$ cat config.mk
export PLATFORM = ihp-sg13g2
export DESIGN_NAME = reg_ctx_engine
export DESIGN_NICKNAME = d
export VERILOG_FILES = /design/src/rtl/simple_cpu_pkg.sv /design/src/rtl/reg_ctx_engine.sv
export SDC_FILE = /design/constraint.sdc
export NUM_CORES = 1
export LEC_CHECK = 0
export ABC_AREA = 1
export BUFFER_PORTS_ARGS = -buffer_cell sg13g2_buf_4
export CORE_UTILIZATION = 46
export DETAILED_ROUTE_END_ITERATION = 16
export GPL_TIMING_DRIVEN = 0
export PLACE_DENSITY = 0.92
export SLEW_MARGIN = 0
export SYNTH_ARGS = -nofsm -noshare
export SYNTH_HDL_FRONTEND = slang
export SYNTH_SLANG_ARGS = --single-unit
$ cat constraint.sdc
create_clock -name clk -period 2.8 [get_ports clk]
set_input_delay 0.42 -clock clk [delete_from_list [all_inputs] [get_ports clk]]
set_output_delay 0.42 -clock clk [all_outputs]
set_load 0.05 [all_outputs]
$ cat src/rtl/simple_cpu_pkg.sv
// simple_cpu_pkg
// Shared definitions for the Simple CPU blocks: register file geometry and
// the state encoding of the context save/restore engine.
package simple_cpu_pkg;

  localparam int REG_ADDR_W = 5;
  localparam int REG_DATA_W = 32;
  localparam int NUM_REGS   = 32;

  typedef enum logic [1:0] {
    ST_IDLE       = 2'd0,
    ST_SAVE       = 2'd1,
    ST_SAVE_DRAIN = 2'd2,
    ST_RESTORE    = 2'd3
  } ctx_state_t;

  // Advance a register pointer, holding it once it reaches the last register
  // so that a context ending at register 31 never wraps to register 0.
  function automatic logic [REG_ADDR_W-1:0] ptr_next(
    input logic [REG_ADDR_W-1:0] ptr,
    input logic [REG_ADDR_W-1:0] last
  );
    if (ptr == last) begin
      return ptr;
    end else begin
      return ptr + 5'd1;
    end
  endfunction

endpackage

$ cat src/rtl/reg_ctx_engine.sv
// reg_ctx_engine
// Context save/restore engine for the Simple CPU register file.
// Save:    streams R[FIRST_REG..LAST_REG] out on out_valid/out_ready with the
//          register index alongside (out_addr); data is captured through
//          read port 1 at the edge where each beat is loaded.
// Restore: accepts in_valid/in_ready beats and writes them, in order, into
//          R[FIRST_REG..LAST_REG] through the register file write port.
// Ports:
//   clk, rst                    clock, synchronous active-high reset
//   save_start, restore_start   start pulses, sampled only while idle
//   abort                       cancel the running operation (no done)
//   busy, done                  operation in progress / completion pulse
//   rf_read_addr_1/2, rf_read_data_1/2   register file read ports
//   rf_reg_write, rf_write_addr, rf_write_data   register file write port
//   out_valid/out_ready/out_data/out_addr         save stream
//   in_valid/in_ready/in_data                     restore stream
module reg_ctx_engine
  import simple_cpu_pkg::*;
#(
  parameter int FIRST_REG = 1,
  parameter int LAST_REG  = 31
) (
  input  logic                  clk,
  input  logic                  rst,
  input  logic                  save_start,
  input  logic                  restore_start,
  input  logic                  abort,
  output logic                  busy,
  output logic                  done,
  output logic [REG_ADDR_W-1:0] rf_read_addr_1,
  output logic [REG_ADDR_W-1:0] rf_read_addr_2,
  input  logic [REG_DATA_W-1:0] rf_read_data_1,
  input  logic [REG_DATA_W-1:0] rf_read_data_2,
  output logic                  rf_reg_write,
  output logic [REG_ADDR_W-1:0] rf_write_addr,
  output logic [REG_DATA_W-1:0] rf_write_data,
  output logic                  out_valid,
  input  logic                  out_ready,
  output logic [REG_DATA_W-1:0] out_data,
  output logic [REG_ADDR_W-1:0] out_addr,
  input  logic                  in_valid,
  output logic                  in_ready,
  input  logic [REG_DATA_W-1:0] in_data
);

  localparam logic [REG_ADDR_W-1:0] FIRST_A = REG_ADDR_W'(FIRST_REG);
  localparam logic [REG_ADDR_W-1:0] LAST_A  = REG_ADDR_W'(LAST_REG);

  ctx_state_t            state_r;
  logic [REG_ADDR_W-1:0] ptr_r;
  logic                  done_r;
  logic                  out_valid_r;
  logic [REG_DATA_W-1:0] out_data_r;
  logic [REG_ADDR_W-1:0] out_addr_r;
  logic                  unused_rd2_s;

  // Read port 2 is not needed by this block.
  assign unused_rd2_s = ^rf_read_data_2;

  // Control FSM, register pointer and the registered save-stream beat.
  always_ff @(posedge clk) begin
    if (rst) begin
      state_r     <= ST_IDLE;
      ptr_r       <= FIRST_A;
      done_r      <= 1'b0;
      out_valid_r <= 1'b0;
      out_data_r  <= 32'd0;
      out_addr_r  <= 5'd0;
    end else if (abort) begin
      // Abort wins over any handshake in the same cycle; beat contents are
      // left as they were since out_valid drops.
      state_r     <= ST_IDLE;
      ptr_r       <= FIRST_A;
      done_r      <= 1'b0;
      out_valid_r <= 1'b0;
    end else begin
      done_r <= 1'b0;
      case (state_r)
        ST_IDLE: begin
          // Save has priority when both starts arrive together.
          if (save_start) begin
            out_data_r  <= rf_read_data_1;
            out_addr_r  <= ptr_r;
            out_valid_r <= 1'b1;
            ptr_r       <= ptr_next(FIRST_A, LAST_A);
            state_r     <= (FIRST_A == LAST_A) ? ST_SAVE_DRAIN : ST_SAVE;
          end else if (restore_start) begin
            ptr_r   <= FIRST_A;
            state_r <= ST_RESTORE;
          end else begin
            ptr_r <= FIRST_A;
          end
        end
        ST_SAVE: begin
          // ptr already addresses the next register, so its value is on
          // rf_read_data_1 ready to be loaded when the current beat leaves.
          if (out_valid_r && out_ready) begin
            out_data_r <= rf_read_data_1;
            out_addr_r <= ptr_r;
            ptr_r      <= ptr_next(ptr_r, LAST_A);
            if (ptr_r == LAST_A) begin
              state_r <= ST_SAVE_DRAIN;
            end
          end
        end
        ST_SAVE_DRAIN: begin
          if (out_valid_r && out_ready) begin
            out_valid_r <= 1'b0;
            done_r      <= 1'b1;
            ptr_r       <= FIRST_A;
            state_r     <= ST_IDLE;
          end
        end
        ST_RESTORE: begin
          if (in_valid) begin
            if (ptr_r == LAST_A) begin
              done_r  <= 1'b1;
              ptr_r   <= FIRST_A;
              state_r <= ST_IDLE;
            end else begin
              ptr_r <= ptr_r + 5'd1;
            end
          end
        end
        default: begin
          state_r     <= ST_IDLE;
          ptr_r       <= FIRST_A;
          out_valid_r <= 1'b0;
        end
      endcase
    end
  end

  assign busy           = (state_r != ST_IDLE);
  assign done           = done_r;
  assign out_valid      = out_valid_r;
  assign out_data       = out_data_r;
  assign out_addr       = out_addr_r;
  assign rf_read_addr_1 = ptr_r;
  assign rf_read_addr_2 = 5'd0;
  assign rf_write_addr  = ptr_r;
  assign rf_write_data  = in_data;
  assign in_ready       = (state_r == ST_RESTORE);
  // The write is suppressed in an abort cycle so a cancelled beat never lands.
  assign rf_reg_write   = (state_r == ST_RESTORE) && in_valid && !abort;

endmodule

## Word-level counts from Yosys, hierarchy flattened

Cells that the tools add are included.

| operators by class | value |
|---|---|
| add/subtract/negate cells | 1 |
| $mul | 0 |
| divide/modulo/power cells | 0 |
| magnitude comparators | 0 |
| eq/ne operators | 12 |
| shifts and indexed selects | 0 |
| mux-type cells | 28 |
| bitwise gates (word level) | 1 |
| reductions and logical operators | 13 |

Operators with widths:

| cell | number |
|---|---|
| 2-to-1 mux 32 bit | 2 |
| one-hot mux 32 bit (2 select lines) | 1 |
| 2-to-1 mux 5 bit | 7 |
| one-hot mux 5 bit (4 select lines) | 1 |
| 2-to-1 mux 2 bit | 8 |
| != test 2 bit, second input constant | 6 |
| one-hot mux 5 bit (2 select lines) | 1 |
| one-hot mux 2 bit (4 select lines) | 1 |
| AND reduction 4 bit | 2 |
| AND reduction 6 bit | 1 |
| nonzero test 2 bit | 3 |
| adder 5 x 1 -> 5 bit, second input constant | 1 |
| equality test 5 bit, second input constant | 1 |
| 2-to-1 mux 1 bit | 5 |
| equality test 2 bit, second input constant | 2 |
| one-hot mux 1 bit (2 select lines) | 2 |
| logical AND 1 bit | 3 |
| != test 3 bit, second input constant | 1 |
| AND reduction 3 bit | 1 |
| equality test 2 x 1 -> 1 bit, second input constant | 1 |
| logical NOT 2 bit | 1 |
| != test 2 x 1 -> 1 bit, second input constant | 1 |
| OR reduction 2 bit | 1 |
| logical NOT 1 bit | 1 |
| NOT 1 bit | 1 |

| word-level totals | value |
|---|---|
| register bits after elaboration | 46 |
| latch bits | 0 |
| memory bits (writable) | 0 |
| bits in read-only memories | 0 |
| bits of input ports | 103 |
| output and inout bits | 89 |
| word-level logic and storage cells | 61 |
| memories | 0 |

## Longest topological paths before layout

Gate-level depths: netlist of run 1.

| logic depth | value |
|---|---|
| depth after elaboration | 4 |
| gate-level depth with buffers | 9 |
| gate-level depth less buffers | 9 |

## Worst setup path before layout of run 1

No wires, ideal clock.

| path | value |
|---|---|
| kind | input to output |
| start point | in in_valid |
| end point | out rf_reg_write |
| arrival time | 882 ps |
| data required time | 2,380 ps |
| slack | 1,498 ps |
| cell stages on the path | 4 |
| path buffers | 0 |
| path through | inv_1 nor2_1 inv_1 nor2_1 |

| between the ends | value |
|---|---|
| longest elaborated chain between the ends | 2 |

Ends and longest elaborated chain:

| element | line | text |
|---|---|---|
| start, declared | reg_ctx_engine.sv:41 | `input logic in_valid,` |
| logical AND 1 bit (2 in series) | reg_ctx_engine.sv:145 | `assign rf_reg_write = (state_r == ST_RESTORE) && in_valid && !abort;` |
| end, declared | reg_ctx_engine.sv:34 | `output logic rf_reg_write,` |

No other way between the ends.

## Worst setup path after layout of run 1

| path | value |
|---|---|
| start point | reg state_r[0] |
| end point | reg out_data_r[25], in the netlist out_data[25] |

| between the ends | value |
|---|---|
| longest elaborated chain between the ends | 3 |

Ends and longest elaborated chain:

| element | line | text |
|---|---|---|
| start, declared | reg_ctx_engine.sv:49 | `ctx_state_t state_r;` |
| start signal, assigned | reg_ctx_engine.sv:86 | `state_r <= (FIRST_A == LAST_A) ? ST_SAVE_DRAIN : ST_SAVE;` |
| equality test 2 x 1 -> 1 bit or logical NOT 2 bit (tied branches) | reg_ctx_engine.sv:78 | `case (state_r)` |
| != test 2 bit (no source line) or nonzero test 2 bit (tied branches) | -- |  |
| AND reduction 4 bit (no source line) | -- |  |
| end signal, assigned | reg_ctx_engine.sv:82 | `out_data_r <= rf_read_data_1;` |
| end signal, assigned | reg_ctx_engine.sv:98 | `out_data_r <= rf_read_data_1;` |
| end, declared | reg_ctx_engine.sv:53 | `logic [REG_DATA_W-1:0] out_data_r;` |

Several ways; a longest one is shown, not always the timed one.
A chain may end at the register's enable or synchronous reset.

==> results_dict.tcl, run 1 <==
set metrics [dict create \
    grt_pass1_wl_mm 16.95 \
    cts_tree "built" \
    reg2reg_from "state_r[0]" \
    overflow 0 \
    grt_max_degree 9 \
    worstReg2RegEnd "out_data[25]" \
    start_util 0.4881 \
    tapCellCount 0 \
    final_cell_count_no_fill 483 \
    antenna_left 0 \
    netlist_instances 289 \
    drv_fanout 0 \
    post-place-ws_ps 1123 \
    rows 24 \
    p_leak_nw 189.4 \
    ctsResizeCount 0 \
    clock_latency_ps 230 \
    synth_cell_type_count 22 \
    dp.cells 472 \
    period_share 0.5625 \
    wire_per_inst_um 23.11 \
    die_x_um 130.9 \
    crit_start "state_r[0]" \
    area_growth_pct 55.68 \
    pin_count 192 \
    cp-endpoint "out_data[25]" \
    ff2ff_setup_slack_ps 1230 \
    end_kind "flop" \
    clockBufferDepth 2 \
    via_count 2287 \
    drv_cap 0 \
    ys_seq_area_frac 0.5328 \
    grt_pass1_vias 2316 \
    root_buffer "buf_4" \
    worstPathArrival_ps 1680 \
    syn_avg_cell_area_um2 14.63 \
    powerDensity_mw_per_mm2 267.8 \
    routed_wl_mm 11.16 \
    fin_crit_ps 1575 \
    fin_tns_setup_ps 0 \
    antenna_found_initial 0 \
    fmax_mhz 635.0 \
    mostFrequentLayoutCells "131 x buf_4, 57 x buf_1, 50 x inv_1, 46 x dfrbpq_1, 46 x tiehi" \
    final_common_cell "buf_4" \
    h-tree-depth 3 \
    place_congestion 0.6294 \
    die_h_um 130.9 \
    diodes 0 \
    drt_first_pass_iters 4 \
    core_area_mm2 0.008666 \
    dp.final_hpwl_mm 9.629 \
    fin_skew_ps 3.104 \
    path_class "reg2reg" \
    cp_max_fo 8 \
    ir_worst_vdd_v 0.001610 \
    critical_path_required_ps 2900 \
    finalHoldViolations 0 \
    post_dp_cell_area_mm2 0.006443 \
    finalSetupViolations 0 \
    yosys_warnings 1 \
    grt_util_all_layers 0.08928 \
    layout-drive-gt1-share 0.3126 \
    worst_slack_ps 1225 \
    fill_cells 361 \
    status "finished, final reports clean" \
    syn_area_mm2 0.004229 \
    rsz0062_at_grt "no" \
    post_cts.repair.setup_buffers 0 \
    nNetsFinal 586 \
    hold_path_class "reg2reg" \
    clk_transition_reported_paths_ps 50 \
    dieArea_mm2 0.01713 \
    via_per_inst 4.735 \
    slew_headroom 0.9082 \
    slew_viol_final 0 \
    rr_worst_depth 10 \
    start_kind "flop" \
    port_buffers 122 \
    clkSinkCount 46 \
    ctsHoldBuffers 0 \
    drc 0 \
    drtIter0Drc 121 \
    final_area_mm2 0.006584 \
    synth-seq-cells 46 \
    worstMarginPinSlew_ps 230.1 \
    cts_buffers 9 \
]
critical path, stage by stage (launching register included):
cell,delay [ps]
dfrbpq_1,290
inv_4,70
nor2_2,80
nand2_1,90
nand3_1,90
buf_8,90
buf_1,210
buf_8,140
buf_1,190
o21ai_1,110
a21oi_1,90
layer usage:
metal | vias to the layer above | share of wire | GRT usage | wire length (um)
Metal5 | - | 0 | 0 | 0
Metal4 | 0 | 0.019 | 0.0008212 | 212
Metal3 | 44 | 0.45 | 0.1360 | 4999
Metal2 | 998 | 0.53 | 0.2330 | 5951
Metal1 | 1245 | - | - | -
worst min-delay path by stage:
stage	startpoint	to	cells after the start
finish	out_data[5]	out_data[5]	2
global route	out_data[29]	out_data[29]	2
CTS	out_data[18]	out_data[18]	2
detailed placement	out_data[5]	out_data[5]	2
global placement	out_addr[0]	out_addr[0]	2
floorplan	state_r[1]	state_r[1]	2
flip-flops by register name, indices dropped and copies added, names as in the netlist:
name            flops
done                1
out_valid           1
rf_read_addr_1      5
out_addr            5
out_data           32
state_r             2
where the power goes:
group / switching [mW] / internal, mW / total (mW)
Sequential: 0.0297 / 0.977 / 1.01
Clock: 0.141 / 0.120 / 0.262
Combinational: 0.309 / 0.186 / 0.494
cell families (layout without fill, tap and decap cells):
logic type             after synthesis  after routing  synth area share
AOI/OAI and AO/OA                   86             86            0.1858
buffers and inverters              103            248            0.1742
DFF                                 46             46            0.5328
other                                2             51          0.003432
and+or+nand+nor                     52             52            0.1038
cells in the mapped netlist:
library cell | n | area, um^2
a21oi_1 | 44 | 399.2
nor2b_2 | 1 | 12.70
nor3_2 | 1 | 16.33
tiehi | 1 | 7.258
nand3_1 | 6 | 54.43
inv_1 | 48 | 261.3
buf_1 | 45 | 326.6
nand2b_1 | 2 | 18.14
dfrbpq_1 | 46 | 2253
nor2_2 | 4 | 43.55
buf_2 | 4 | 36.29
buf_8 | 4 | 94.35
inv_2 | 1 | 7.258
nor2b_1 | 2 | 18.14
nand2_2 | 3 | 32.66
a21oi_2 | 1 | 14.52
o21ai_1 | 41 | 372.0
nand2_1 | 17 | 123.4
inv_4 | 1 | 10.89
tielo | 1 | 7.258
nor2_1 | 14 | 101.6
nor3_1 | 2 | 18.14
cell type report:
| type | count | area (um^2) | share of cell area |
|---|---|---|---|
| flip-flops and latches | 46 | 2253 | 0.3422 |
| repair buffers | 134 | 1858 | 0.2822 |
| multi-input cells | 138 | 1225 | 0.1860 |
| plain buffers | 53 | 457.2 | 0.06944 |
| tie cells | 51 | 370.1 | 0.05621 |
| inverters | 50 | 279.4 | 0.04244 |
| clock buffers | 9 | 130.6 | 0.01984 |
| clock inverters | 2 | 10.89 | 0.001653 |
stage by stage:
step | utilization | hold slack, ps | total power [mW]
2_1_floorplan | - | 345.3 | 1.314
3_3_place_gp | 0.7335 | 278.0 | 1.490
3_5_place_dp | 0.7435 | 280.2 | 1.511
4_1_cts | 0.7598 | 293.0 | 1.769
5_1_grt | 0.7598 | 307.1 | 1.829
6_report | 0.7598 | 290.9 | 1.763
Note: power is estimated with default switching activity, not from simulation.
==> run 2: changes to the inputs <==
Settings changed: CORE_UTILIZATION 46 to 38, PLACE_DENSITY 0.92 to 0.81.
Clock period 2.8 ns to 1.4 ns, I/O delays scaled along.
==> results_dict.tcl, run 2 (same netlist as run 1, synthesis figures left out) <==
set metrics [dict create \
    routed_wl_mm 10.73 \
    cts_buffers 9 \
    nNetsFinal 589 \
    worstPathArrival_ps 1350 \
    ctsHoldBuffers 0 \
    post_dp_cell_area_mm2 0.006443 \
    post-place-ws_ps -171.9 \
    final_common_cell "buf_4" \
    ir_worst_vdd_v 0.005011 \
    drv_fanout 0 \
    dp.cells 472 \
    slew_headroom 0.8981 \
    critPathSlowestCell "dfrbpq_2" \
    max_stage_delay_ps 230 \
    end_kind "flop" \
    min_from "rf_read_data_1[1]" \
    final_cell_count_no_fill 486 \
    final_area_mm2 0.006623 \
    period_share 0.8897 \
    cts_tree "built" \
    start_kind "flop" \
    core_area_mm2 0.01073 \
    area_growth_pct 56.59 \
    fin_tns_setup_ps 0 \
    clkSinkCount 46 \
    worst_slack_ps 154.4 \
    slew_viol_final 0 \
    ff2ff_setup_slack_ps 150 \
    path_buf_inv 5 \
    clock_latency_ps 230 \
    holdWs_ps 183.2 \
    wire_per_inst_um 22.08 \
    fin_crit_ps 1246 \
    status "finished, final reports clean" \
    powerDensity_mw_per_mm2 532.1 \
    diodes 0 \
    rr_worst_depth 9 \
    clk_transition_reported_paths_ps 50 \
    power_mw 3.524 \
    hold_path_depth 3 \
    dp.final_hpwl_mm 9.283 \
    die_x_um 140.5 \
    cp_max_fo 8 \
    h-tree-depth 3 \
    p_leak_nw 300.7 \
    fmax_mhz 802.8 \
    grt_pass1_vias 2350 \
    fin_skew_ps 4.292 \
    start_util 0.3942 \
    drtIter0Drc 94 \
    grt_max_degree 9 \
    layout-drive-gt1-share 0.3230 \
    drt_first_pass_iters 4 \
    clockBufferDepth 2 \
    hold_path_class "in2reg" \
    mostFrequentLayoutCells "132 x buf_4, 56 x buf_1, 50 x inv_1, 46 x tiehi" \
    worstMarginPinSlew_ps 255.4 \
    fin_util 0.6173 \
    path_class "reg2reg" \
    holdPathEnd "out_data[1]" \
    pin_count 192 \
    rsz0062_at_grt "no" \
    antenna_left 0 \
    drv_cap 0 \
    via_per_inst 4.638 \
    root_buffer "buf_4" \
    port_buffers 122 \
    antenna_found_initial 0 \
    grt_util_all_layers 0.07452 \
    die_h_um 140.5 \
    finalHoldViolations 0 \
    largest_register_ffs 32 \
    drc 0 \
    finalSetupViolations 0 \
    path_cells "inv_4, nor2_2, nand2_1, nand3_1, buf_8, buf_4, buf_2, buf_1, a21oi_1" \
    overflow 0 \
    dieArea_mm2 0.01974 \
    reg2reg_from "state_r[0]" \
    fill_cells 596 \
    critical_path_required_ps 1510 \
    worstReg2RegEnd "out_data[25]" \
    tapCellCount 0 \
    place_congestion 0.6019 \
    grt_pass1_wl_mm 16.22 \
    rows 27 \
    critical_path.top_delay_family "buffers and inverters" \
    via_count 2254 \
]
run 2: changes by cell type in the layout (fill, tap and decap cells not counted), sizes merged:
cell  previous run  this run
buf            196       199
run 2: worst max path at each step:
stage / from / endpoint / depth (start not counted)
after floorplan: rf_read_addr_1[1] / rf_read_addr_1[2] / 7
after global placement: state_r[0] / out_data[3] / 6
after detailed placement: state_r[0] / out_data[15] / 10
after CTS: state_r[0] / out_data[25] / 10
after global routing: state_r[0] / out_data[10] / 10
final: state_r[0] / out_data[25] / 9
run 2: final cells by class:
cell class | count | area, um^2 | share of cell area
Clock buffer | 9 | 130.6 | 0.01973
Inverter | 50 | 279.4 | 0.04219
Sequential cell | 46 | 2257 | 0.3408
Timing Repair Buffer | 137 | 1892 | 0.2858
Tie cell | 51 | 370.1 | 0.05589
Buffer | 53 | 457.2 | 0.06904
Multi-Input combinational cell | 138 | 1225 | 0.1849
Clock inverter | 2 | 10.89 | 0.001644
run 2: power by group:
part           internal [mW]  switching, mW
logic                  0.379          0.609
clock network          0.241          0.282
registers               1.96         0.0573
total                   2.58          0.948
run 2: metal layers:
metal / vias to the layer above / wire length (um) / global-route usage
Metal1: 1253 / - / -
Metal2: 981 / 5947 / 0.1894
Metal3: 20 / 4699 / 0.1171
Metal4: 0 / 86 / 0
Metal5: - / 0 / 0
run 2: timing repair:
action / CTS / global route
setup buffers: 0 / 3
setup endpoints to repair: 31 / 31
pin swaps: 0 / 0
gates resized for setup: 4 / 3
run 2: worst register-to-register path, stage by stage, from the launching register on:
cell      delay, ps
dfrbpq_2        230
inv_4            50
nor2_2           80
nand2_1          80
nand3_1          90
buf_8            90
buf_4           120
buf_2           100
buf_1           170
a21oi_1         100
